## src/rtl/clk_div_prog.sv

```systemverilog
// Runtime-programmable clock divider / tick generator with a shadowed divisor
// that is committed only at period boundaries, restart or reset.
module clk_div_prog #(
    parameter int CNT_W       = 16,
    parameter int DIV_DEFAULT = 50
) (
    input  logic             clk,
    input  logic             rst_n,
    input  logic             enable,
    input  logic             restart,
    input  logic             mode,
    input  logic [CNT_W-1:0] div_in,
    input  logic             div_load,
    output logic             clk_out,
    output logic             tick,
    output logic             div_pending
);

    if (DIV_DEFAULT < 2 || longint'(DIV_DEFAULT) > ((longint'(1) << CNT_W) - 1)) begin : g_bad_default
        $error("clk_div_prog: DIV_DEFAULT out of range 2..2^CNT_W-1");
    end

    localparam logic [CNT_W-1:0] DIV_RST = CNT_W'(DIV_DEFAULT);
    localparam logic [CNT_W-1:0] DIV_MIN = CNT_W'(2);
    localparam logic [CNT_W-1:0] ONE     = CNT_W'(1);

    logic [CNT_W-1:0] cnt_q, cnt_d;
    logic [CNT_W-1:0] div_act_q, div_act_d;
    logic [CNT_W-1:0] div_shd_q, div_shd_d;
    logic [CNT_W-1:0] div_clamped, half_d, last_d;
    logic             pend_q, pend_d;
    logic             clk_out_q, clk_out_d;
    logic             tick_q, tick_d;
    logic             wrap, boundary;

    always_comb begin
        // NOTE: every combinational output gets a default first so no path can infer a latch.
        cnt_d     = cnt_q;
        div_act_d = div_act_q;
        div_shd_d = div_shd_q;
        pend_d    = pend_q;

        div_clamped = (div_in < DIV_MIN) ? DIV_MIN : div_in;
        wrap        = (cnt_q == div_act_q - ONE);
        boundary    = restart || (enable && wrap);

        if (boundary) begin
            // A load coinciding with a boundary bypasses the shadow entirely.
            cnt_d = '0;
            if (div_load) begin
                div_act_d = div_clamped;
                div_shd_d = div_clamped;
                pend_d    = 1'b0;
            end else if (pend_q) begin
                div_act_d = div_shd_q;
                pend_d    = 1'b0;
            end
        end else begin
            if (enable) begin
                cnt_d = cnt_q + ONE;
            end
            if (div_load) begin
                div_shd_d = div_clamped;
                pend_d    = 1'b1;
            end
        end

        // H = ceil(D/2) without the overflow that D+1 could cause.
        half_d = (div_act_d >> 1) + {{(CNT_W-1){1'b0}}, div_act_d[0]};
        last_d = div_act_d - ONE;
        tick_d = enable && !restart && (cnt_d == last_d);

        if (restart) begin
            clk_out_d = 1'b0;
        end else if (!enable) begin
            clk_out_d = clk_out_q;
        end else if (mode) begin
            clk_out_d = tick_d;
        end else begin
            clk_out_d = (cnt_d >= div_act_d - half_d);
        end
    end

    // NOTE: state registers use non-blocking assignments so all flops update from the same pre-edge values.
    always_ff @(posedge clk) begin
        if (!rst_n) begin
            cnt_q     <= '0;
            div_act_q <= DIV_RST;
            div_shd_q <= DIV_RST;
            pend_q    <= 1'b0;
            clk_out_q <= 1'b0;
            tick_q    <= 1'b0;
        end else begin
            cnt_q     <= cnt_d;
            div_act_q <= div_act_d;
            div_shd_q <= div_shd_d;
            pend_q    <= pend_d;
            clk_out_q <= clk_out_d;
            tick_q    <= tick_d;
        end
    end

    assign clk_out     = clk_out_q;
    assign tick        = tick_q;
    assign div_pending = pend_q;

endmodule

```

## config.mk

```make
export PLATFORM = ihp-sg13g2
export DESIGN_NAME = clk_div_prog
export DESIGN_NICKNAME = d
export VERILOG_FILES = /design/src/rtl/clk_div_prog.sv
export SDC_FILE = /design/constraint.sdc
export NUM_CORES = 1
export LEC_CHECK = 0
export CAP_MARGIN = 20
export CORE_UTILIZATION = 50
export CTS_CLUSTER_DIAMETER = 80
export DETAILED_ROUTE_END_ITERATION = 10
export DONT_BUFFER_PORTS = 1
export GPL_ROUTABILITY_DRIVEN = 1
export HOLD_SLACK_MARGIN = 0.02
export PLACE_DENSITY = 0.69
export REMOVE_ABC_BUFFERS = 1
export SYNTH_ARGS = -nofsm -noshare
export SYNTH_HDL_FRONTEND = slang
export SYNTH_SLANG_ARGS = --single-unit
```

## constraint.sdc

```tcl
create_clock -name clk -period 3.71 [get_ports clk]
set_input_delay 0.742 -clock clk [delete_from_list [all_inputs] [get_ports clk]]
set_output_delay 0.742 -clock clk [all_outputs]
set_load 0.005 [all_outputs]
```

; ---- After elaboration in Yosys (flattened, before gate mapping)
; Index checks and enable logic that the tools add are counted.
[classes]
n_reduce_logical = 7
n_lt_le_gt_ge = 2
add_sub_neg = 5
multipliers = 0
eq_ne = 2
div = 0
shift = 0
n_bitwise = 1
muxes = 7
[op_table]
columns = operator, n
row1 = $mux 16, 6
row2 = $eq 16x16->1, 2
row3 = $sub 16x1->16 const B, 2
row4 = $add 15x1->16, 1
row5 = $add 16x1->16 const B, 1
row6 = $ge 16x16->1, 1
row7 = $lt 16x2->1 const B, 1
row8 = $sub 16x16->16, 1
row9 = $reduce_or 2->1, 2
row10 = $logic_and 1x1->1, 3
row11 = $logic_not 1->1, 1
row12 = $logic_or 1x1->1, 1
row13 = $mux 1, 1
row14 = $not 1->1, 1
[word_totals]
memories = 0
ramBits = 0
rom_bits = 0
elab_cells = 30
in_bits = 22
latch_bits = 0
reg_bits = 51

; ---- Depth between registers and ports, before layout
; Gate-level depths: netlist (run 1).
[logic_depth]
depth_word = 9
mapped_depth = 17
mapped_depth_nobuf = 12

; ---- Least setup slack after synthesis (run 1)
; OpenSTA, ideal clock, no wires.
[synth_path]
path_kind = input-to-reg
startpoint = in enable
endpoint = reg clk_out_q, in the netlist clk_out
path_stages = 15
t_required_ns = 3.572
path_buffers = 3
path_slack_ns = 0.969
setup_time_ns = 0.138
arrival_time_ns = 2.603
cell_sequence = buf_4 > and4_1 > buf_4 > nand4_1 > buf_2 > nor2_1 > nand3_1 > xor2_1 > nor2_1 > xnor2_1 > mux2_1 > xnor2_1 > nor4_1 > nand4_1 > a221oi_1
[synth_via]
elab_chain_len = 7
elab_cells_between_ends = 13
classes_between = add/sub: 3 / order compare: 1 / eq/ne: 1 / mux: 4 / reduce/logical: 4
[synth_rtl]
columns = element, line
row1 = from (decl), 9  ; input logic enable,
row2 = $logic_and 1x1->1, 45  ; boundary = restart || (enable && wrap);
row3 = $logic_or 1x1->1, 45
row4 = $mux 16, 47  ; if (boundary) begin
row5 = $add 15x1->16 or $sub 16x1->16 (tied branches), "69, 70"
row6 = $sub 16x16->16 or $eq 16x16->1 (tied branches), "80, 71"
row7 = $ge 16x16->1 or $logic_and 1x1->1 (tied branches), "80, 71"
row8 = $mux 1, 77  ; end else if (mode) begin
row9 = to (signal assigned), 98  ; clk_out_q <= clk_out_d;
row10 = to (decl), 32  ; logic clk_out_q, clk_out_d;
; Several ways; a longest one is shown, not always the timed one.
; A chain may end at the register's enable or synchronous reset.

; ---- Final worst setup path (run 1)
[layout_path]
startpoint = reg div_act_q[3]
endpoint = reg clk_out_q, in the netlist clk_out
[layout_via]
elab_chain_len = 9
elab_cells_between_ends = 15
classes_between = add/sub: 4 / order compare: 1 / eq/ne: 2 / mux: 5 / reduce/logical: 3
[layout_rtl]
columns = element, line
row1 = from (decl), 28  ; logic [CNT_W-1:0] div_act_q, div_act_d;
row2 = from (signal assigned), 95  ; div_act_q <= div_act_d;
row3 = $sub 16x1->16, 44  ; wrap = (cnt_q == div_act_q - ONE);
row4 = $eq 16x16->1, 44
row5 = $logic_and 1x1->1, 45
row6 = $logic_or 1x1->1, 45
row7 = $mux 16, 47
row8 = $add 15x1->16 or $sub 16x1->16 (tied branches), "69, 70"
row9 = $sub 16x16->16 or $eq 16x16->1 (tied branches), "80, 71"
row10 = $ge 16x16->1 or $logic_and 1x1->1 (tied branches), "80, 71"
row11 = $mux 1 (*), 77
; Mark *: on every way between the ends. The rest lies on a longest branch, timed or not.

==> results of run 1 <==
==> final cells by class <==
cell class,instances,share of cell area (%)
multi-input cells,577,62.81
flip-flops and latches,51,27.33
clock buffers,9,1.429
clock inverters,5,0.2977
tie cells,51,4.048
repair buffers,38,3.016
inverters,18,1.072
==> final timing paths <==
check,depth (start not counted),to,start
min,2,div_shd_q[3],div_shd_q[3]
max,13,clk_out,div_act_q[3]
min reg2reg,2,div_shd_q[3],div_shd_q[3]
max reg2reg,13,clk_out,div_act_q[3]
==> report_power, final <==
group	total, mW	switching (mW)	internal, mW
clock network	0.237	0.143	0.0940
registers	0.771	0.0140	0.757
logic	0.203	0.126	0.0770
==> worst reg2reg max path: cells and delay by family, from the launching register on <==
kind,cells,stage delay (ns)
simple gates,7,1.24
compound gates,4,1.04
buf+inv,2,0.41
flops,1,0.22
==> registers in the layout, summed over array words and instances, names as in the netlist <==
signal,cells
cnt_q,16
div_shd_q,16
tick,1
div_act_q,16
clk_out,1
div_pending,1
==> cells in the mapped netlist, types with 7 or more instances <==
| library cell | count |
|---|---|
| nor2b_1 | 28 |
| nor3_1 | 26 |
| a21o_1 | 10 |
| a22oi_1 | 18 |
| or4_1 | 7 |
| buf_4 | 9 |
| dfrbpq_1 | 51 |
| nand4_1 | 15 |
| buf_1 | 31 |
| or2_1 | 15 |
| and2_1 | 25 |
| buf_2 | 16 |
| o21ai_1 | 59 |
| xnor2_1 | 21 |
| mux2_1 | 20 |
| nand2b_1 | 17 |
| inv_1 | 18 |
| nand3_1 | 31 |
| nand2_1 | 70 |
| xor2_1 | 20 |
| a221oi_1 | 15 |
| a21oi_1 | 69 |
| nor4_1 | 12 |
| nor2_1 | 71 |
==> routing by layer <==
metal | routed length, µm | part of all wire, % | vias to the layer above
Metal1 | - | - | 2528
Metal2 | 9517 | 48 | 2356
Metal3 | 9130 | 46 | 184
Metal4 | 950 | 4.8 | 7
Metal5 | 40 | 0.20 | -
==> metrics by stage <==
stage          instances  hold slack, ns  setup slack, ns
2_1_floorplan        697          0.2832           0.8999
3_3_place_gp         735          0.2989           0.6212
3_5_place_dp         735          0.3001           0.5103
4_1_cts              749          0.3151           0.7103
5_1_grt              749          0.3386           0.4517
6_report             749          0.3153           0.6670
==> cell families after synthesis <==
family	count (synthesis)	share of synthesized area [%]
other	1	0.08099
DFF	51	27.88
xor gates and xnor gates	41	6.642
AOI/OAI and AO/OA	171	18.99
muxes	21	4.272
buffers and inverters	77	7.958
and+or+nand+nor	344	34.18
==> metrics.md, run 1 <==
| Metric | Value |
|---|---|
| Status | completed |
| Slowest stage delay, CP | ~0.45 ns |
| Lkg Pwr | about 550 nW |
| TritonRoute pass-1 iters | 5 |
| CTS resizes | 0 |
| N_taps | 0 |
| Layout area overhead | 2.025% |
| Initial antenna violation count | 0 |
| Worst Path Arrival | approximately 3.2 ns |
| Global-route usage over all layers | a little under a tenth |
| Area leader, netlist | dfrbpq_1 |
| Pins over their fanout limit | 0 |
| Drc violations | 0 |
| Postcts setup bufs | 0 |
| Multi-input gate area | about 5700 µm² |
| Placed Area | 8985 µm² |
| Critical path capture point type | register |
| Final setup fails | 0 |
| Post-Layout Inst Area | around 9000 µm² |
| Final min period | approximately 3.0 ns |
| Root Buffer | buf_4 |
| Setup_tns | 0 ns |
| Metal2 Track Usage GR | 23.33% |
| First-pass GRT wire length | roughly 31000 µm |
| Num CTS Buffers | 9 |
| Top-area cell type share of the netlist area | ~28% |
| Minimum setup slack among reg-to-reg paths | about 0.67 ns |
| Filler cells | 1092 |
| CP Buf/Inv Count | 2 |
| Clock Path Buffers | 2 |
| Grt Metal4 use | less than 1% |
| Top FF cell, synth | dfrbpq_1 |
| Vias in the first global route | 4933 |
| Crit path kind | reg2reg |
| Fin. max-slew vios | 0 |
| Crit path max fanout | 8 |
| ANT cells | 0 |
| Critical-path top delay cell | o21ai_1 |
| Fmax | about 330 MHz |
| Peak supply drop | 1.169 mV |
| Worst slew pin tran | around 0.45 ns |
| Detailed Route WL | approximately 20000 µm |
| Die height | 168.9 µm |
| Fin crit share | between 80% and 90% |
| Final Util | around 52% |
| CTS tree | built |
| I/O pins | 25 |
| Dpl hpwl | 15500 µm |
| Share of cells above drive strength 1 | around 2.8% |
| Initial Util | a little over 50% |
| Port buffer count | 0 |
| Sequential cell area | 2498 µm² |
| Total number of vias | about 5100 |
| Clock Latency Late Sink | between 0.2 and 0.3 ns |
| Most frequent cells in the layout | nor2_1, nand2_1, a21oi_1 |
| Register area share after synthesis | 27.88% |
| Max-Cap Viols | 0 |
| Power Dens Cells | 132.5 nW/µm² |
| Synth Warn # | 1 |
| Sinks on Clock Net | just over 50 |
| Gr ovfl total | 0 |
| Most common cell after layout, fill and taps aside | nor2_1 |
| Final Power | roughly 1.2 mW |
| Synthesized area per cell | ~13 µm² |
| Antenna-violating nets left | 0 |
| Layout net count | 768 |
| Largest net degree at the start of global routing | 50 |
| RSZ-0062 raised after global routing | no |
| GRT Metal3 Usage | 15.32% |
| Most used routing layer | Metal2 |
| Row count | 35 |
| Yosys reg bits | 51 |
| Fin. Hold Viols | 0 |
| Placer congestion estimate | roughly 0.5 |
| Gate Count Post-Synth | 706 |
| # hold bufs at CTS | 0 |
| Placeable Area | about 18000 µm² |
| WL/cell | about 26 µm |
| Die X-Extent | approximately 170 µm |
| Min-delay worst type | reg2reg |
| Vias per cell | slightly below 7 |
| Area contributors post-synth | dfrbpq_1, a21oi_1, o21ai_1 |
| Number of H-tree levels | 3 |
| Data required, critical path | between 3 and 4 ns |
| Worst Setup Start Kind | register |
| CP Cell Sequence | buf_1 -> or4_1 -> o21ai_1 -> and2_2 -> nand4_1 -> o21ai_1 -> buf_1 -> nor2_1 -> or2_1 -> a221oi_1 -> nand3b_1 -> nand4_1 -> a221oi_1 |
| Crit-path leading delay family | simple AND/OR/NAND/NOR gates |
| Clk_skew | approximately 0.012 ns |
| Initial DRC Count | approximately 400 |
| Max_slew headroom | between 80% and 90% |
| Cell Area, Synth | ~9000 µm² |
| Die ar. | 28520 µm² |
| Clk slew on worst S/H paths | 0.06 ns |
| Post-synthesis cell type count | 35 |
(Power assumes the default switching activity.)
==> run 2, diff against run 1 <==
==> constraint.sdc (replaced) <==
create_clock -name clk -period 3.1 [get_ports clk]
set_input_delay 0.62 -clock clk [delete_from_list [all_inputs] [get_ports clk]]
set_output_delay 0.62 -clock clk [all_outputs]
set_load 0.005 [all_outputs]
==> metrics.md, run 2 (same netlist as run 1, synthesis figures left out) <==
| Metric | Value |
|---|---|
| Status | completed |
| Vias in the first global route | 4944 (+0.22%) |
| # hold bufs at CTS | 0 (unchanged) |
| N_taps | 0 (unchanged) |
| Peak supply drop | 1.697 mV (+45%) |
| Min-delay worst type | reg2reg |
| Placer congestion estimate | 0.4920 (+0.31%) |
| Number of H-tree levels | 3 (unchanged) |
| Antenna-violating nets left | 0 (unchanged) |
| Postcts setup bufs | 0 (unchanged) |
| Final Util | 51.89% (+0.10 points) |
| CTS tree | built |
| Global-route usage over all layers | 9.753% (+0.24 points) |
| I/O pins | 25 (unchanged) |
| Share of cells above drive strength 1 | 3.063% (+0.26 points) |
| Root Buffer | buf_4 |
| Placed Area | 9003 µm² (+0.20%) |
| Lkg Pwr | 552.9 nW (+0.28%) |
| Most common cell after layout, fill and taps aside | nor2_1 |
| Clock Latency Late Sink | 0.25 ns (about the same) |
| Sinks on Clock Net | 51 (unchanged) |
| Final setup fails | 0 (unchanged) |
| Data required, critical path | 3.20 ns (-0.62 ns) |
| Die ar. | 28520 µm² (unchanged) |
| RSZ-0062 raised after global routing | no |
| Row count | 35 (unchanged) |
| Crit path kind | reg2reg |
| TritonRoute pass-1 iters | 4 (-1) |
| Num CTS Buffers | 9 (unchanged) |
| Die height | 168.9 µm (unchanged) |
| Clock Path Buffers | 2 (unchanged) |
| Power Dens Cells | 158.0 nW/µm² (+19%) |
| Final min period | 2.865 ns (-0.1778 ns) |
| Gr ovfl total | 0 (unchanged) |
| Max-Cap Viols | 0 (unchanged) |
| Largest regs | cnt_q: 16 flops, div_act_q: 16 flops, div_shd_q: 16 flops |
| Dpl hpwl | 15910 µm (+2.6%) |
| Crit path max fanout | 8 (unchanged) |
| Critical-path top delay cell | nand4_1 |
| Slowest stage delay, CP | 0.31 ns (-0.14 ns) |
| Fin. max-slew vios | 0 (unchanged) |
| Drc violations | 0 (unchanged) |
| Total number of vias | 5196 (+2.4%) |
| Layout area overhead | 2.227% |
| Max_slew headroom | 82.18% (about the same) |
| Clk_skew | 0.01293 ns (+0.001379 ns) |
| Fmax | 349.0 MHz (+6.2%) |
| Fin. Hold Viols | 0 (unchanged) |
| CP Cell Sequence | buf_1 -> nor3_2 -> xnor2_1 -> nand3_1 -> a21oi_1 -> nand4_1 -> buf_1 -> o21ai_1 -> nand2_2 -> or4_1 -> mux2_1 -> a22oi_1 -> nand4_1 -> a221oi_1 |
| WL/cell | 26.64 µm (+1.6%) |
| Worst Path Arrival | 2.97 ns (-0.18 ns) |
| Hold Path Stages | 2 (unchanged) |
| Clk slew on worst S/H paths | 0.06 ns (about the same) |
| Worst slew pin tran | 0.4469 ns (-0.0005403 ns) |
| Placeable Area | 17650 µm² (unchanged) |
| Fin crit share | 92.42% (+10 points) |
| First-pass GRT wire length | 32150 µm (+2.2%) |
| Critical path capture point type | register |
| Detailed Route WL | 20010 µm (+1.9%) |
| Initial antenna violation count | 0 (unchanged) |
| Worst Setup Start Kind | register |
| Layout net count | 770 (+0.26%) |
| Pins over their fanout limit | 0 (unchanged) |
| Most frequent cells in the layout | nor2_1, nand2_1, a21oi_1 |
| Vias per cell | 6.919 (+2.1%) |
| Initial Util | 50.76% (unchanged) |
| Initial DRC Count | 327 (-18%) |
| ANT cells | 0 (unchanged) |
| Die X-Extent | 168.9 µm (unchanged) |
| Port buffer count | 0 (unchanged) |
| Setup_tns | 0 ns (unchanged) |
| Reg2Reg Depth | 14 (+1) |
| Post-Layout Inst Area | 9161 µm² (+0.20%) |
| Filler cells | 1089 (-0.27%) |
| Largest net degree at the start of global routing | 50 (unchanged) |
| CTS resizes | 0 (unchanged) |
==> run 2: cell types whose count changed in the layout (fill, tap and decap cells not counted) <==
cell	change
buf_2	+2
==> run 2: path summary, 6_finish.rpt <==
path / from / slack, ns / endpoint
min reg2reg: div_shd_q[3] / 0.32 / div_shd_q[3]
min: div_shd_q[3] / 0.32 / div_shd_q[3]
max: div_act_q[1] / 0.23 / clk_out
max reg2reg: div_act_q[1] / 0.23 / clk_out
==> run 2: layer usage <==
layer	wire, µm	up-vias	GRT usage [%]
Metal2	9345	2424	24.21
Metal3	9213	233	15.53
Metal4	1419	2	0.2403
Metal1	-	2537	-
Metal5	30	-	0
==> run 2: per-stage QoR <==
| step | instances | hold slack (ns) | power, mW | setup slack, ns |
|---|---|---|---|---|
| floorplan | 697 | 0.2832 | 1.107 | 0.3592 |
| global placement | 737 | 0.3055 | 1.167 | 0.4160 |
| detailed placement | 737 | 0.3097 | 1.173 | 0.3104 |
| CTS | 751 | 0.3246 | 1.447 | 0.2786 |
| global route | 751 | 0.3445 | 1.507 | 0.02373 |
| finish | 751 | 0.3226 | 1.447 | 0.2349 |
==> run 2: critical path: cells and delay by family (launching register included) <==
kind	cells	cell delay (ns)
and+or+nand+nor	6	1.15
buffers and inverters	2	0.39
muxes	1	0.13
xor gates and xnor gates	1	0.12
DFF	1	0.23
AOI/OAI and AO/OA	4	0.69
==> run 2: power breakdown <==
group	internal [mW]	switching [mW]	total (mW)
Sequential	0.906	0.0172	0.924
Combinational	0.0927	0.150	0.243
Clock	0.112	0.168	0.281
Total	1.11	0.335	1.45
==> run 2: cell type report <==
type,count,area [µm²],share of cell area [%]
clock inverter,5,27.22,0.2971
clock buffer,9,130.6,1.426
inverter,18,97.98,1.070
multi-input combinational,577,5743,62.69
tie,51,370.1,4.040
sequential,51,2498,27.27
timing repair buffer,40,293.9,3.209
==> run 3, diff against run 2 <==
--- a/config.mk
+++ b/config.mk
@@ -6,13 +6,15 @@
 export NUM_CORES = 1
 export LEC_CHECK = 0
 export CAP_MARGIN = 20
+export CELL_PAD_IN_SITES_DETAIL_PLACEMENT = 1
+export CELL_PAD_IN_SITES_GLOBAL_PLACEMENT = 1
 export CORE_UTILIZATION = 50
 export CTS_CLUSTER_DIAMETER = 80
 export DETAILED_ROUTE_END_ITERATION = 10
 export DONT_BUFFER_PORTS = 1
 export GPL_ROUTABILITY_DRIVEN = 1
 export HOLD_SLACK_MARGIN = 0.02
-export PLACE_DENSITY = 0.69
+export PLACE_DENSITY = 0.85
 export REMOVE_ABC_BUFFERS = 1
 export SYNTH_ARGS = -nofsm -noshare
 export SYNTH_HDL_FRONTEND = slang
==> metrics.md, run 3 (same netlist as run 1, synthesis figures left out) <==
| Metric | Value |
|---|---|
| Fmax | 355.3 MHz (+1.8%) |
| Crit path kind | reg2reg |
| CP Buf/Inv Count | 1 (-1) |
| RSZ-0062 raised after global routing | no |
| Layout area overhead | 2.470% |
| Vias in the first global route | 5365 (+8.5%) |
| Worst Setup Start Kind | register |
| Sw power | 0.3559 mW (+6.2%) |
| Worst slew pin tran | 0.4550 ns (+0.008116 ns) |
| Peak supply drop | 1.801 mV (+6.1%) |
| I/O pins | 25 (unchanged) |
| Vias per cell | 6.924 (about the same) |
| Dpl hpwl | 17570 µm (+10%) |
| Final setup fails | 0 (unchanged) |
| Comb pwr share | 17.0% (+0.2 points) |
| Final min period | 2.815 ns (-0.05056 ns) |
| CTS tree | built |
| Total number of vias | 5221 (+0.48%) |
| Fin crit share | 90.79% (-1.6 points) |
| Initial Util | 50.76% (unchanged) |
| Crit path max fanout | 8 (unchanged) |
| Detailed Route WL | 22220 µm (+11%) |
| N_taps | 0 (unchanged) |
| Most common cell after layout, fill and taps aside | nor2_1 |
| ANT cells | 0 (unchanged) |
| WL/cell | 29.47 µm (+11%) |
| Min-delay worst type | reg2reg |
| First-pass GRT wire length | 35370 µm (+10%) |
| DR WL Metal3 | 10140 µm (+10%) |
| Most frequent cells in the layout | nor2_1, nand2_1, a21oi_1 |
| Slowest stage delay, CP | 0.41 ns (+0.10 ns) |
| Fin. max-slew vios | 0 (unchanged) |
| Max_slew headroom | 81.85% (-0.32 points) |
| Switching share of total power | 24.24% (+1.1 points) |
| Gr ovfl total | 0 (unchanged) |
| Internal power | 1.112 mW (about the same) |
| Clock Latency Late Sink | 0.25 ns (about the same) |
| Setup_tns | 0 ns (unchanged) |
| Clock Path Buffers | 2 (unchanged) |
| Die ar. | 28520 µm² (unchanged) |
| Largest net degree at the start of global routing | 50 (unchanged) |
| Row count | 35 (unchanged) |
| Power Dens Cells | 159.9 nW/µm² (+1.2%) |
| Max-Cap Viols | 0 (unchanged) |
| TritonRoute pass-1 iters | 5 (+1) |
| Worst Path Arrival | 2.93 ns (-0.04 ns) |
| Drc violations | 0 (unchanged) |
| Num CTS Buffers | 9 (unchanged) |
| Filler cells | 1364 (+25%) |
| Fin. Hold Viols | 0 (unchanged) |
| Critical-path top delay cell | o21ai_1 |
| CTS resizes | 0 (unchanged) |
| Data required, critical path | 3.21 ns (about the same) |
| Clk slew on worst S/H paths | 0.06 ns (about the same) |
| # hold bufs at CTS | 0 (unchanged) |
| Global-route usage over all layers | 10.76% (+1.0 points) |
| Initial DRC Count | 456 (+39%) |
| Largest regs | cnt_q: 16 flops, div_act_q: 16 flops, div_shd_q: 16 flops |
| Status | completed |
| Worst Slack Setup Final | 0.2854 ns (+0.05056 ns) |
| WL Metal4 | 1398 µm (-1.5%) |
| Crit-path leading delay family | simple AND/OR/NAND/NOR gates |
| Clk_skew | 0.01412 ns (+0.001183 ns) |
| Lkg Pwr | 471.0 nW (-15%) |
| Final Util | 52.01% (+0.12 points) |
| Port buffer count | 0 (unchanged) |
| Crit-path most repeated cell | o21ai_1 |
| Antenna-violating nets left | 0 (unchanged) |
| Share of cells above drive strength 1 | 3.050% (-0.012 points) |
| Postcts setup bufs | 0 (unchanged) |
| Clk pwr share | 20.0% (+0.6 points) |
| Critical path capture point type | register |
| Die X-Extent | 168.9 µm (unchanged) |
| Number of H-tree levels | 3 (unchanged) |
| Root Buffer | buf_4 |
| Die height | 168.9 µm (unchanged) |
| Initial antenna violation count | 0 (unchanged) |
| Placer congestion estimate | 0.5150 (+4.7%) |
| WL Metal2 | 10640 µm (+14%) |
| Sinks on Clock Net | 51 (unchanged) |
| CP Cell Sequence | or4_1 -> nor3_1 -> nand2_1 -> mux2_1 -> nand4_1 -> o21ai_1 -> buf_1 -> nand4_1 -> o21ai_1 -> and3_1 -> o21ai_1 -> a221oi_1 |
| Register share of total power | 63.0% (-0.8 points) |
| Pre-CTS WS | 0.3274 ns (+0.01696 ns) |
| Pins over their fanout limit | 0 (unchanged) |
| Placeable Area | 17650 µm² (unchanged) |
| Layout net count | 773 (+0.39%) |
run 3: layer usage:
| metal | share of wire [%] | global-route usage (%) | vias to the layer above |
|---|---|---|---|
| Metal1 | - | - | 2536 |
| Metal2 | 48 | 26.45 | 2444 |
| Metal4 | 6.3 | 0.4166 | 4 |
| Metal3 | 46 | 17.22 | 237 |
| Metal5 | 0.18 | 0 | - |
run 3: power groups by stage:
| stage | Sequential [mW] | Clock, mW | Combinational (mW) |
|---|---|---|---|
| after floorplan | 0.938 | 0 | 0.170 |
| after global placement | 0.937 | 0 | 0.233 |
| after detailed placement | 0.938 | 0 | 0.242 |
| after CTS | 0.924 | 0.296 | 0.244 |
| after global routing | 0.924 | 0.327 | 0.276 |
| final | 0.924 | 0.294 | 0.250 |
run 3: layout make-up:
type | count | area (µm²) | area share, %
Tie cell | 51 | 370.1 | 4.031
Timing Repair Buffer | 43 | 315.7 | 3.438
Inverter | 18 | 97.98 | 1.067
Multi-Input combinational cell | 577 | 5743 | 62.54
Clock buffer | 9 | 130.6 | 1.423
Clock inverter | 5 | 27.22 | 0.2964
Sequential cell | 51 | 2498 | 27.21
run 3: worst register-to-register path, delay by kind of cell (launching register included):
kind | cells | stage delay [ns]
and+or+nand+nor | 6 | 1.19
buffers and inverters | 1 | 0.25
AOI/OAI and AO/OA | 4 | 0.79
muxes | 1 | 0.19
DFF | 1 | 0.25
run 3: final timing paths:
path	from	endpoint	slack [ns]	cells past startpoint
max reg2reg	div_act_q[0]	clk_out	0.29	12
min	div_shd_q[3]	div_shd_q[3]	0.32	2
max	div_act_q[0]	clk_out	0.29	12
min reg2reg	div_shd_q[3]	div_shd_q[3]	0.32	2
run 3: per-stage QoR:
step           total power, mW  cell area (µm²)  hold slack [ns]  std cells
6_report                 1.468             9183           0.3200        754
5_1_grt                  1.528             9183           0.3435        754
4_1_cts                  1.464             9183           0.3221        754
3_5_place_dp             1.180             9025           0.3066        740
3_3_place_gp             1.170             9025           0.2995        740
2_1_floorplan            1.107             8709           0.2832        697
